## src/rtl/pwm_ramp.sv

```systemverilog
// rtl/pwm_ramp.sv - duty-cycle ramp generator producing hi/lo set-points for a downstream PWM counter
module pwm_ramp #(
    parameter int CNT_WIDTH = 8,
    parameter int DIV_WIDTH = 16
) (
    input  logic                 clk,
    input  logic                 srst_n,
    input  logic                 en,
    input  logic [CNT_WIDTH-1:0] period,
    input  logic                 cmd_valid,
    output logic                 cmd_ready,
    input  logic [CNT_WIDTH-1:0] cmd_target,
    input  logic [CNT_WIDTH-1:0] cmd_step,
    input  logic [DIV_WIDTH-1:0] cmd_interval,
    output logic [CNT_WIDTH-1:0] hi,
    output logic [CNT_WIDTH-1:0] lo,
    output logic                 busy,
    output logic                 done
);

    typedef enum logic [1:0] {S_IDLE, S_WAIT, S_STEP} state_t;

    state_t               state_q, state_d;
    logic [CNT_WIDTH-1:0] duty_q, duty_d;
    logic [CNT_WIDTH-1:0] tgt_q, tgt_d;
    logic [CNT_WIDTH-1:0] step_q, step_d;
    logic [DIV_WIDTH-1:0] ivl_q, ivl_d;
    logic [DIV_WIDTH-1:0] div_q, div_d;
    logic [CNT_WIDTH-1:0] hi_q, hi_d;
    logic [CNT_WIDTH-1:0] lo_q, lo_d;
    logic                 busy_q, busy_d;
    logic                 done_q, done_d;
    logic                 ready_q, ready_d;

    // Duty and target are pulled down to the live period every cycle so duty never exceeds it.
    logic [CNT_WIDTH-1:0] duty_c, tgt_c, cmd_tgt_eff, step_val, up_val, dn_val;
    logic [CNT_WIDTH:0]   sum_w, diff_w;
    logic                 accept, accept_hit, step_fire, step_hit;

    always_comb begin
        duty_c      = (duty_q > period) ? period : duty_q;
        tgt_c       = (tgt_q > period) ? period : tgt_q;
        cmd_tgt_eff = (cmd_target > period) ? period : cmd_target;
        accept      = cmd_valid && ready_q;
        accept_hit  = accept && (cmd_tgt_eff == duty_c);
        sum_w       = {1'b0, duty_c} + {1'b0, step_q};
        diff_w      = {1'b0, duty_c} - {1'b0, step_q};
        up_val      = (sum_w > {1'b0, tgt_c}) ? tgt_c : sum_w[CNT_WIDTH-1:0];
        dn_val      = (diff_w[CNT_WIDTH] || (diff_w[CNT_WIDTH-1:0] < tgt_c)) ? tgt_c
                                                                              : diff_w[CNT_WIDTH-1:0];
        if (duty_c < tgt_c)      step_val = up_val;
        else if (duty_c > tgt_c) step_val = dn_val;
        else                     step_val = duty_c;
        step_fire = (state_q == S_STEP) && en;
        step_hit  = step_fire && (step_val == tgt_c);
    end

    always_ff @(posedge clk) begin
        if (!srst_n) begin
            state_q <= S_IDLE;
            duty_q  <= '0;
            tgt_q   <= '0;
            step_q  <= '0;
            ivl_q   <= '0;
            div_q   <= '0;
            hi_q    <= '0;
            lo_q    <= '0;
            busy_q  <= 1'b0;
            done_q  <= 1'b0;
            ready_q <= 1'b0;
        end else begin
            state_q <= state_d;
            duty_q  <= duty_d;
            tgt_q   <= tgt_d;
            step_q  <= step_d;
            ivl_q   <= ivl_d;
            div_q   <= div_d;
            hi_q    <= hi_d;
            lo_q    <= lo_d;
            busy_q  <= busy_d;
            done_q  <= done_d;
            ready_q <= ready_d;
        end
    end

    always_comb begin
        state_d = state_q;
        case (state_q)
            S_IDLE: if (accept) state_d = accept_hit ? S_IDLE : S_WAIT;
            S_WAIT: begin
                if (accept)                       state_d = accept_hit ? S_IDLE : S_WAIT;
                else if (en && (div_q == '0))     state_d = S_STEP;
            end
            S_STEP: if (en) state_d = step_hit ? S_IDLE : S_WAIT;
            default: state_d = S_IDLE;
        endcase
    end

    // A command in WAIT restarts the divider but leaves duty where it is.
    always_comb begin
        duty_d = step_fire ? step_val : duty_c;
        tgt_d  = accept ? cmd_tgt_eff : tgt_c;
        step_d = accept ? ((cmd_step == '0) ? CNT_WIDTH'(1) : cmd_step) : step_q;
        ivl_d  = accept ? cmd_interval : ivl_q;
        div_d  = div_q;
        if (accept)
            div_d = cmd_interval;
        else if ((state_q == S_WAIT) && en && (div_q != '0))
            div_d = div_q - DIV_WIDTH'(1);
        else if (step_fire)
            div_d = ivl_q;
    end

    always_comb begin
        hi_d    = period - duty_d;
        lo_d    = period;
        busy_d  = (state_d != S_IDLE);
        ready_d = (state_d != S_STEP);
        done_d  = accept_hit || step_hit;
    end

    assign cmd_ready = ready_q;
    assign hi        = hi_q;
    assign lo        = lo_q;
    assign busy      = busy_q;
    assign done      = done_q;

endmodule

```

## config.mk

```make
export PLATFORM = ihp-sg13g2
export DESIGN_NAME = pwm_ramp
export DESIGN_NICKNAME = d
export VERILOG_FILES = /design/src/rtl/pwm_ramp.sv
export SDC_FILE = /design/constraint.sdc
export NUM_CORES = 1
export LEC_CHECK = 0
export ABC_AREA = 0
export BUFFER_PORTS_ARGS = -buffer_cell sg13g2_buf_4
export CORE_MARGIN = 18
export CORE_UTILIZATION = 25
export CTS_CLUSTER_SIZE = 8
export DETAILED_ROUTE_END_ITERATION = 10
export PLACE_DENSITY_LB_ADDON = 0.2
export SETUP_SLACK_MARGIN = 0.4
export SYNTH_ARGS = -nofsm -noshare
export SYNTH_HDL_FRONTEND = slang
export SYNTH_SLANG_ARGS = --single-unit
```

## constraint.sdc

```tcl
create_clock -name clk -period 4.8 [get_ports clk]
set_input_delay 0.24 -clock clk [delete_from_list [all_inputs] [get_ports clk]]
set_output_delay 0.24 -clock clk [all_outputs]
set_load 0.02 [all_outputs]
```

**After elaboration in Yosys (flattened, before gate mapping)**

Cells that the tools add are included.

- Flip-flop bits (word level): 77
- Bits in latches: 0
- Bits in writable memories: 0
- Bits in read-only memories: 0
- Word-level logic and storage cells: 62
- Memories: 0

- $add $sub $neg: 4
- Multipliers: 0
- Divide/modulo/power cells: 0
- $lt $le $gt $ge: 7
- Equality and inequality tests: 5
- Shift operators: 0
- Mux-type cells: 20
- Bitwise gates (word level): 0
- Reduce and logical (&&, ||, !) cells: 15

Operators by type and width:

| cell | count |
|---|---|
| $mux W8 | 10 |
| $mux W16 | 3 |
| $gt A8 B8 Y1 | 4 |
| $eq A8 B8 Y1 | 2 |
| $logic_not A16 Y1 | 1 |
| $lt A8 B8 Y1 | 2 |
| $reduce_bool A16 Y1 | 1 |
| $sub A16 B1 Y16 const B | 1 |
| $add A8 B8 Y9 | 1 |
| $gt A9 B8 Y1 | 1 |
| $sub A8 B8 Y9 | 1 |
| $logic_not A8 Y1 | 1 |
| $mux W2 | 4 |
| $sub A8 B8 Y8 | 1 |
| $logic_and A1 B1 Y1 | 7 |
| $pmux W2 S3 | 1 |
| $reduce_bool A3 Y1 | 1 |
| $eq A2 B1 Y1 const B | 1 |
| $eq A2 B2 Y1 const B | 1 |
| $logic_not A2 Y1 | 1 |
| $logic_or A1 B1 Y1 | 2 |
| $mux W1 | 2 |
| $ne A2 B2 Y1 const B | 1 |
| $reduce_bool A2 Y1 | 1 |

**Depth between registers and ports, before layout**

Gate-level depths: netlist of the first run.

- Word-level depth: 14
- Gate-level depth with buffers: 31
- Depth with buffers taken out: 22

**Worst setup path after synthesis of the first run**

No wires, ideal clock.

- Kind: input -> register
- Start point: input port period[0]
- End point: register hi_q[6] (netlist: hi[6])
- Setup time: 122 ps
- Arrival time: 3,603 ps
- Data required time: 4,678 ps
- Setup slack: 1,076 ps
- Stages: 25
- Cells stage by stage: buf_8 -> nor2b_2 -> nand2_1 -> a221oi_1 -> or3_1 -> buf_2 -> nand3_1 -> buf_4 -> a221oi_1 -> o21ai_1 -> xnor2_1 -> or2_1 -> nand3_1 -> a221oi_1 -> o21ai_1 -> nor4_1 -> nor3_2 -> mux2_2 -> o21ai_1 -> o21ai_1 -> nand3_1 -> a221oi_1 -> nor4_2 -> a21oi_2 -> mux2_1

- Longest elaborated chain between the ends: 10

RTL lines:

| element | RTL line | source |
|---|---|---|
| start: declaration | 9 | `input logic [CNT_WIDTH-1:0] period,` |
| $gt A8 B8 Y1 | 41 | `duty_c = (duty_q > period) ? period : duty_q;` |
| $mux W8 | 41 |  |
| $sub A8 B8 Y9 | 47 | `diff_w = {1'b0, duty_c} - {1'b0, step_q};` |
| $lt A8 B8 Y1 | 49 | `dn_val = (diff_w[CNT_WIDTH] \|\| (diff_w[CNT_WIDTH-1:0] < tgt_c)) ? tgt_c` |
| $logic_or A1 B1 Y1 | 49 |  |
| $mux W8 | 49 |  |
| $mux W8 | 52 | `else if (duty_c > tgt_c) step_val = dn_val;` |
| $mux W8 | 51 | `if (duty_c < tgt_c) step_val = up_val;` |
| $mux W8 | 101 | `duty_d = step_fire ? step_val : duty_c;` |
| $sub A8 B8 Y8 * | 115 | `hi_d = period - duty_d;` |
| end signal: assignment | 78 | `hi_q <= hi_d;` |
| end: declaration | 29 | `logic [CNT_WIDTH-1:0] hi_q, hi_d;` |

Every way passes the cells marked *; elsewhere a longest branch is shown, timed or not.
A chain may end at the register's enable or synchronous reset.

**Final worst setup path of the first run**

- Start point: register duty_q[4]
- End point: register hi_q[7] (netlist: hi[7])

- Longest elaborated chain between the ends: 10

RTL lines:

| element | RTL line | source |
|---|---|---|
| start: declaration | 24 | `logic [CNT_WIDTH-1:0] duty_q, duty_d;` |
| start signal: assignment | 73 | `duty_q <= duty_d;` |
| $gt A8 B8 Y1 | 41 |  |
| $mux W8 * | 41 |  |
| $sub A8 B8 Y9 | 47 |  |
| $lt A8 B8 Y1 | 49 |  |
| $logic_or A1 B1 Y1 | 49 |  |
| $mux W8 | 49 |  |
| $mux W8 | 52 |  |
| $mux W8 | 51 |  |
| $mux W8 * | 101 |  |
| $sub A8 B8 Y8 * | 115 |  |

Marks and branches as above.

==> results.yml, run 1 <==
worst_setup_path:
  cpPeakStageDelay_ps: 250
  cp-start-kind: "register"
  rrSetupSlack_ps: 630
  criticalPathCategory: "register to register"
  crit_path_top_delay_cell: "nor4_2"
  arrival_ps: 4350
  critPathLaunch: "duty_q[4]$_SDFF_PN0_"
  endpoint: "hi[7]$_SDFF_PN0_"
  cp_max_fo: 6
  r2r_cells: 30
  critical_path_required_ps: 4980
  timing.rr.start: "duty_q[4]$_SDFF_PN0_"
  r2r-end: "hi[7]$_SDFF_PN0_"
  crit_path_end_kind: "register"
status:
  violations: "max-fanout violations"
  status: "complete, but fails checks"
die:
  dieArea_um2: 65600
  ios: 63
  initial_utilization: 0.252
  num_rows: 58
  core_um2: 48200
  die_x_um: 256
  nWellTaps: 0
  dieHeight_um: 256
synth:
  ys_seq_area_frac: 0.311
  yosysUniqueCellTypes: 36
  synth_top_area_frac: 0.311
  ys_warn_count: 1
  synth.area.top_cells: "dfrbpq_1 31%, a21oi_1 7.9%, nand2_1 7.1%"
  synth_top_cell_by_area: "dfrbpq_1"
  yosys_register_bits: 77
  syn_area_per_cell_um2: 12.9
  synth_cells: 943
  syn-cell-area_um2: 12100
placement:
  place.port_buffers: 62
  gp_congestion: 0.486
  hpwl_mm: 25.5
power_and_ir_drop:
  seq_power_share: 0.447
  switchingPower_mw: 0.495
  power_density_nw_per_um2: 143
  power_mw: 2.07
  ir_worst_vdd_mv: 3.13
  cellInternalPower_mw: 1.58
  combPwrFrac: 0.201
  clkPwrFrac: 0.352
  power_leakage_nw: 2160
  switching_share: 0.239
route:
  drt-total-wl_mm: 31.5
  vias: 7028
  avgViaCountPerCell: 6.21
  drtAntennaViolNets: 0
  wl_per_cell_um: 27.8
  drtIter0Drc: 436
  first_pass_iters: 5
  drc: 0
clocking:
  path_clk_slew_ps: 30
  cts_max_path_buffers: 2
  insertion_delay_ps: 310
  cts.sinks: 77
  holdBufCountCts: 0
  cts-htree-levels: 4
  root_buffer: "buf_8"
  cts_tree: "built"
  cts-buffers-inserted: 17
global_routing:
  grt_max_degree: 17
  gr-total-overflow: 0
  grt_pass1_wl_mm: 47.5
  grt.total_usage: 0.0637
  first_global_vias: 6887
  antenna_found_initial: 0
timing:
  drv_fanout: 1
  min_period_ps: 4170
  finalCritPeriodShare: 0.868
  clock_skew_ps: 11.1
  setup_viol: 0
  maxSlewViolCount: 0
  slew_headroom: 0.853
  rsz0062_at_grt: "no"
  finalSetupTns_ps: 0
  fmax_ghz: 0.240
  tightest_slew_ps: 369
  hold_violations: 0
worst_hold_path:
  worstHoldPathType: "input pin to register"
final_layout:
  syn_to_final_growth_pct: 19.8
  n_antenna_cell: 0
  layout_commonest_cell: "nand2_1"
  regArea_um2: 3770
  fin_nets: 1174
  multi_input_area_um2: 7500
  drive_gt1_frac: 0.103
  fillerInstances: 3322
  final_cell_mix: "116 x nand2_1, 103 x a21oi_1, 101 x nor2_1"
flow_run:
  cap_violations: 0
cell type report:
cell class                      count  area share
Clock buffer                       17      0.0516
Clock inverter                      3     0.00112
Sequential cell                    77       0.260
Tie cell                           77      0.0385
Inverter                           29      0.0110
Multi-Input combinational cell    753       0.516
Timing Repair Buffer              175       0.122
Yosys cell counts:
| master | number |
|---|---|
| inv_1 | 28 |
| o21ai_1 | 75 |
| tiehi | 1 |
| nor2b_2 | 1 |
| buf_2 | 13 |
| nor4_2 | 2 |
| a21oi_1 | 106 |
| a221oi_1 | 41 |
| a21oi_2 | 2 |
| nor3_1 | 23 |
| xnor2_1 | 45 |
| nand3_1 | 37 |
| nor2b_1 | 20 |
| a21o_1 | 8 |
| mux2_1 | 18 |
| inv_2 | 1 |
| a22oi_1 | 14 |
| or4_1 | 8 |
| buf_8 | 4 |
| nor4_1 | 10 |
| and3_1 | 8 |
| nand2_1 | 119 |
| buf_4 | 8 |
| or3_1 | 3 |
| nand3b_1 | 5 |
| nor2_2 | 2 |
| nand2b_1 | 24 |
| and2_1 | 32 |
| dfrbpq_1 | 77 |
| xor2_1 | 17 |
| nor3_2 | 3 |
| nor2_1 | 101 |
| or2_1 | 12 |
| nand4_1 | 16 |
| buf_1 | 58 |
| mux2_2 | 1 |
state kept, by name (all words and copies together), names as in the netlist:
register and count:
div_q 16, duty_q 8, done 1, step_q 8, hi 8, tgt_q 8
busy 1, ivl_q 16, cmd_ready 1, state_q 2, lo 8
power by group through the flow:
stage	Sequential, mW	Combinational [mW]	Clock (mW)
floorplan	0.931	0.280	0
global placement	0.935	0.401	0
detailed placement	0.935	0.397	0
CTS	0.927	0.400	0.747
global route	0.930	0.462	0.774
finish	0.927	0.417	0.730
through the flow:
step                hold slack, ps   util  area (µm²)  cells  worst slack (ps)
finish                         102  0.301       14500   1131               633
global route                  68.4  0.301       14500   1131               332
CTS                           75.6  0.294       14200   1094               400
detailed placement             291  0.277       13300   1067               185
global placement               287  0.277       13300   1067               257
floorplan                      276      -       12700   1019              1080
what timing repair did:
action	CTS	global route
resized for setup	0	12
endpoints found under the setup margin	3	9
pin swaps	6	23
setup buffers	7	37
routing by layer:
layer / up-vias / share of wire / track usage / wire length, µm
Metal1: 3632 / - / - / -
Metal2: 3186 / 0.52 / 0.158 / 16300
Metal3: 204 / 0.44 / 0.102 / 14000
Metal4: 6 / 0.035 / 0.000132 / 1110
Metal5: - / 0.0017 / 0 / 52
cells by family (layout without fill, tap and decap cells):
logic type	count (synthesis)	after routing	share of synthesized area
AO/OA/AOI/OAI	246	246	0.208
XOR/XNOR	62	62	0.0742
buffers and inverters	112	224	0.0750
flip-flops	77	77	0.311
multiplexers	19	19	0.0286
other	1	77	0.000599
AND/OR/NAND/NOR	426	426	0.303
worst min path at each step:
stage,from,endpoint,cells past startpoint
floorplan,ivl_q[1]$_SDFFE_PN0P_,ivl_q[1]$_SDFFE_PN0P_,2
CTS,cmd_interval[3],ivl_q[3]$_SDFFE_PN0P_,3
global route,srst_n,step_q[0]$_SDFFE_PN0P_,3
global placement,ivl_q[10]$_SDFFE_PN0P_,ivl_q[10]$_SDFFE_PN0P_,2
detailed placement,ivl_q[6]$_SDFFE_PN0P_,ivl_q[6]$_SDFFE_PN0P_,2
finish,srst_n,step_q[0]$_SDFFE_PN0P_,3
critical path: cells and delay by family, from the launching register on:
kind | cells | cell delay [ps]
AO/OA/AOI/OAI | 9 | 1010
XOR/XNOR | 1 | 130
buffers and inverters | 8 | 950
flip-flops | 1 | 220
multiplexers | 1 | 200
AND/OR/NAND/NOR | 11 | 1530
(Power assumes the default switching activity.)
==> run 2: changes to the inputs <==
CORE_UTILIZATION = 56   (was 25)
RECOVER_POWER = 25   (was unset)
clock period = 3.51 ns   (was 4.8 ns; I/O delays follow)
==> run 2 against run 1 <==
Against the previous run: the flow finishes with violations (max-fanout violations, negative setup slack); cell count up 20%; die area fell by 49%; flip-flop and latch count unchanged; utilization is 47 points higher; combinational power rose by 66%; worst hold slack worse by 50 ps; fmax increased by 6.0%; routed wire length rose by 1.1%.
==> results.yml, run 2 (synthesized netlist as in run 1, its figures left out) <==
status:
  status: "complete, but fails checks"
  violations: "max-fanout violations, negative setup slack"
placement:
  pre_cts_ws_ps: -460
  gp_congestion: 0.530
  hpwl_mm: 25.0
  place.port_buffers: 62
worst_setup_path:
  timing.rr.start: "duty_q[5]$_SDFF_PN0_"
  cp-start-kind: "register"
  critPathLaunch: "duty_q[5]$_SDFF_PN0_"
  worst_path_most_repeated_cell: "buf_2"
  cp_max_fo: 6
  rrSetupSlack_ps: -420
  r2r_cells: 28
  critical_path_required_ps: 3690
  r2r-end: "hi[6]$_SDFF_PN0_"
  arrival_ps: 4110
  endpoint: "hi[6]$_SDFF_PN0_"
  criticalPathCategory: "register to register"
  crit_path_end_kind: "register"
  crit_path_top_delay_cell: "or3_1"
  cpPeakStageDelay_ps: 200
power_and_ir_drop:
  power_density_nw_per_um2: 181
  switchingPower_mw: 0.704
  switching_share: 0.240
  ir_worst_vdd_mv: 6.05
  seq_power_share: 0.432
  cellInternalPower_mw: 2.23
  power_leakage_nw: 407
  clkPwrFrac: 0.333
  combPwrFrac: 0.235
flow_run:
  cap_violations: 0
route:
  drtAntennaViolNets: 0
  route.metal3.wl_mm: 14.0
  drt-total-wl_mm: 31.8
  first_pass_iters: 5
  drc: 0
  drtIter0Drc: 707
  avgViaCountPerCell: 6.06
  routed.top_layer: "Metal5"
  wl_metal2_mm: 15.0
  wl_per_cell_um: 23.5
  metal4_length_mm: 2.78
  vias: 8203
global_routing:
  grt_pass1_wl_mm: 49.7
  antenna_found_initial: 0
  grt_max_degree: 17
  first_global_vias: 7819
  gr-total-overflow: 0
  grt.total_usage: 0.127
final_layout:
  multi_input_area_um2: 7660
  fillerInstances: 961
  layout_commonest_cell: "buf_1"
  regArea_um2: 3780
  drive_gt1_frac: 0.126
  syn_to_final_growth_pct: 34.1
  reg_top3: "div_q: 16 flops, ivl_q: 16 flops"
  final_cell_mix: "300 x buf_1, 115 x nand2_1, 97 x nor2_1"
  fin_nets: 1396
  n_antenna_cell: 0
clocking:
  cts-htree-levels: 4
  cts.sinks: 77
  root_buffer: "buf_8"
  path_clk_slew_ps: 30
  cts-buffers-inserted: 17
  cts_max_path_buffers: 2
  insertion_delay_ps: 300
  holdBufCountCts: 0
  cts_tree: "built"
timing:
  hold_violations: 0
  slew_headroom: 0.875
  fmax_ghz: 0.254
  maxSlewViolCount: 0
  setup_viol: 13
  setup_ws_ps: -420
  whs_ps: 51.6
  drv_fanout: 1
  finalCritPeriodShare: 1.12
  clock_skew_ps: 5.02
  min_period_ps: 3930
  tightest_slew_ps: 313
  rsz0062_at_grt: "yes"
die:
  num_rows: 38
  ios: 63
  core_um2: 21100
  nWellTaps: 0
  initial_utilization: 0.575
  dieHeight_um: 183
  die_x_um: 183
  dieArea_um2: 33500
worst_hold_path:
  worstHoldPathType: "input pin to register"
  holdCritStartpoint: "cmd_step[1]"
## run 2: changes by cell type in the layout (fill, tap and decap cells not counted), sizes merged
cell  previous run  this run
buf            192       414
## run 2: timing repair
item | in CTS | in global routing
resized for setup | 31 | 20
setup buffers | 41 | 13
endpoints found under the setup margin | 30 | 32
gates cloned | 0 | 0
pin swaps | 49 | 26
## run 2: how the worst min path moves through the flow
stage,to,cells past startpoint
after CTS,step_q[1]$_SDFFE_PN0P_,3
after global routing,step_q[3]$_SDFFE_PN0P_,3
after floorplan,ivl_q[1]$_SDFFE_PN0P_,2
after detailed placement,ivl_q[3]$_SDFFE_PN0P_,2
after global placement,ivl_q[9]$_SDFFE_PN0P_,2
final,step_q[1]$_SDFFE_PN0P_,3
## run 2: layer usage
layer / vias to the layer above / GRT usage
Metal5: - / 0
Metal4: 16 / 0.00496
Metal3: 494 / 0.203
Metal2: 3622 / 0.315
Metal1: 4071 / -
## run 2: stage by stage
step	setup TNS (ps)	power, mW	utilization	instance area (µm²)	instances
2_1_floorplan	-81.4	1.66	-	12700	1019
3_3_place_gp	-2390	1.87	0.709	15000	1279
3_5_place_dp	-4130	1.89	0.709	15000	1279
4_1_cts	-1580	2.91	0.768	16200	1340
5_1_grt	-7670	3.05	0.770	16300	1353
6_report	-3510	2.94	0.770	16300	1353
## run 2: final cells by class
cell class | instances | share of cell area
multi-input combinational | 753 | 0.471
sequential | 77 | 0.232
timing repair buffer | 397 | 0.205
clock buffer | 17 | 0.0461
tie | 77 | 0.0344
inverter | 29 | 0.00982
clock inverter | 3 | 0.00100
## run 2: critical path, delay by kind of cell (launching register included)
kind,cells,cell delay (ps)
compound gates,9,1190
xor+xnor,1,110
buf+inv,7,830
flops,1,190
mux,1,140
simple gates,10,1340
## run 2: power by group through the flow
stage	combinational, mW	sequential, mW	clock (mW)
after detailed placement	0.611	1.28	0
after global routing	0.748	1.27	1.03
after global placement	0.596	1.28	0
after CTS	0.654	1.27	0.987
final	0.691	1.27	0.977
after floorplan	0.387	1.27	0
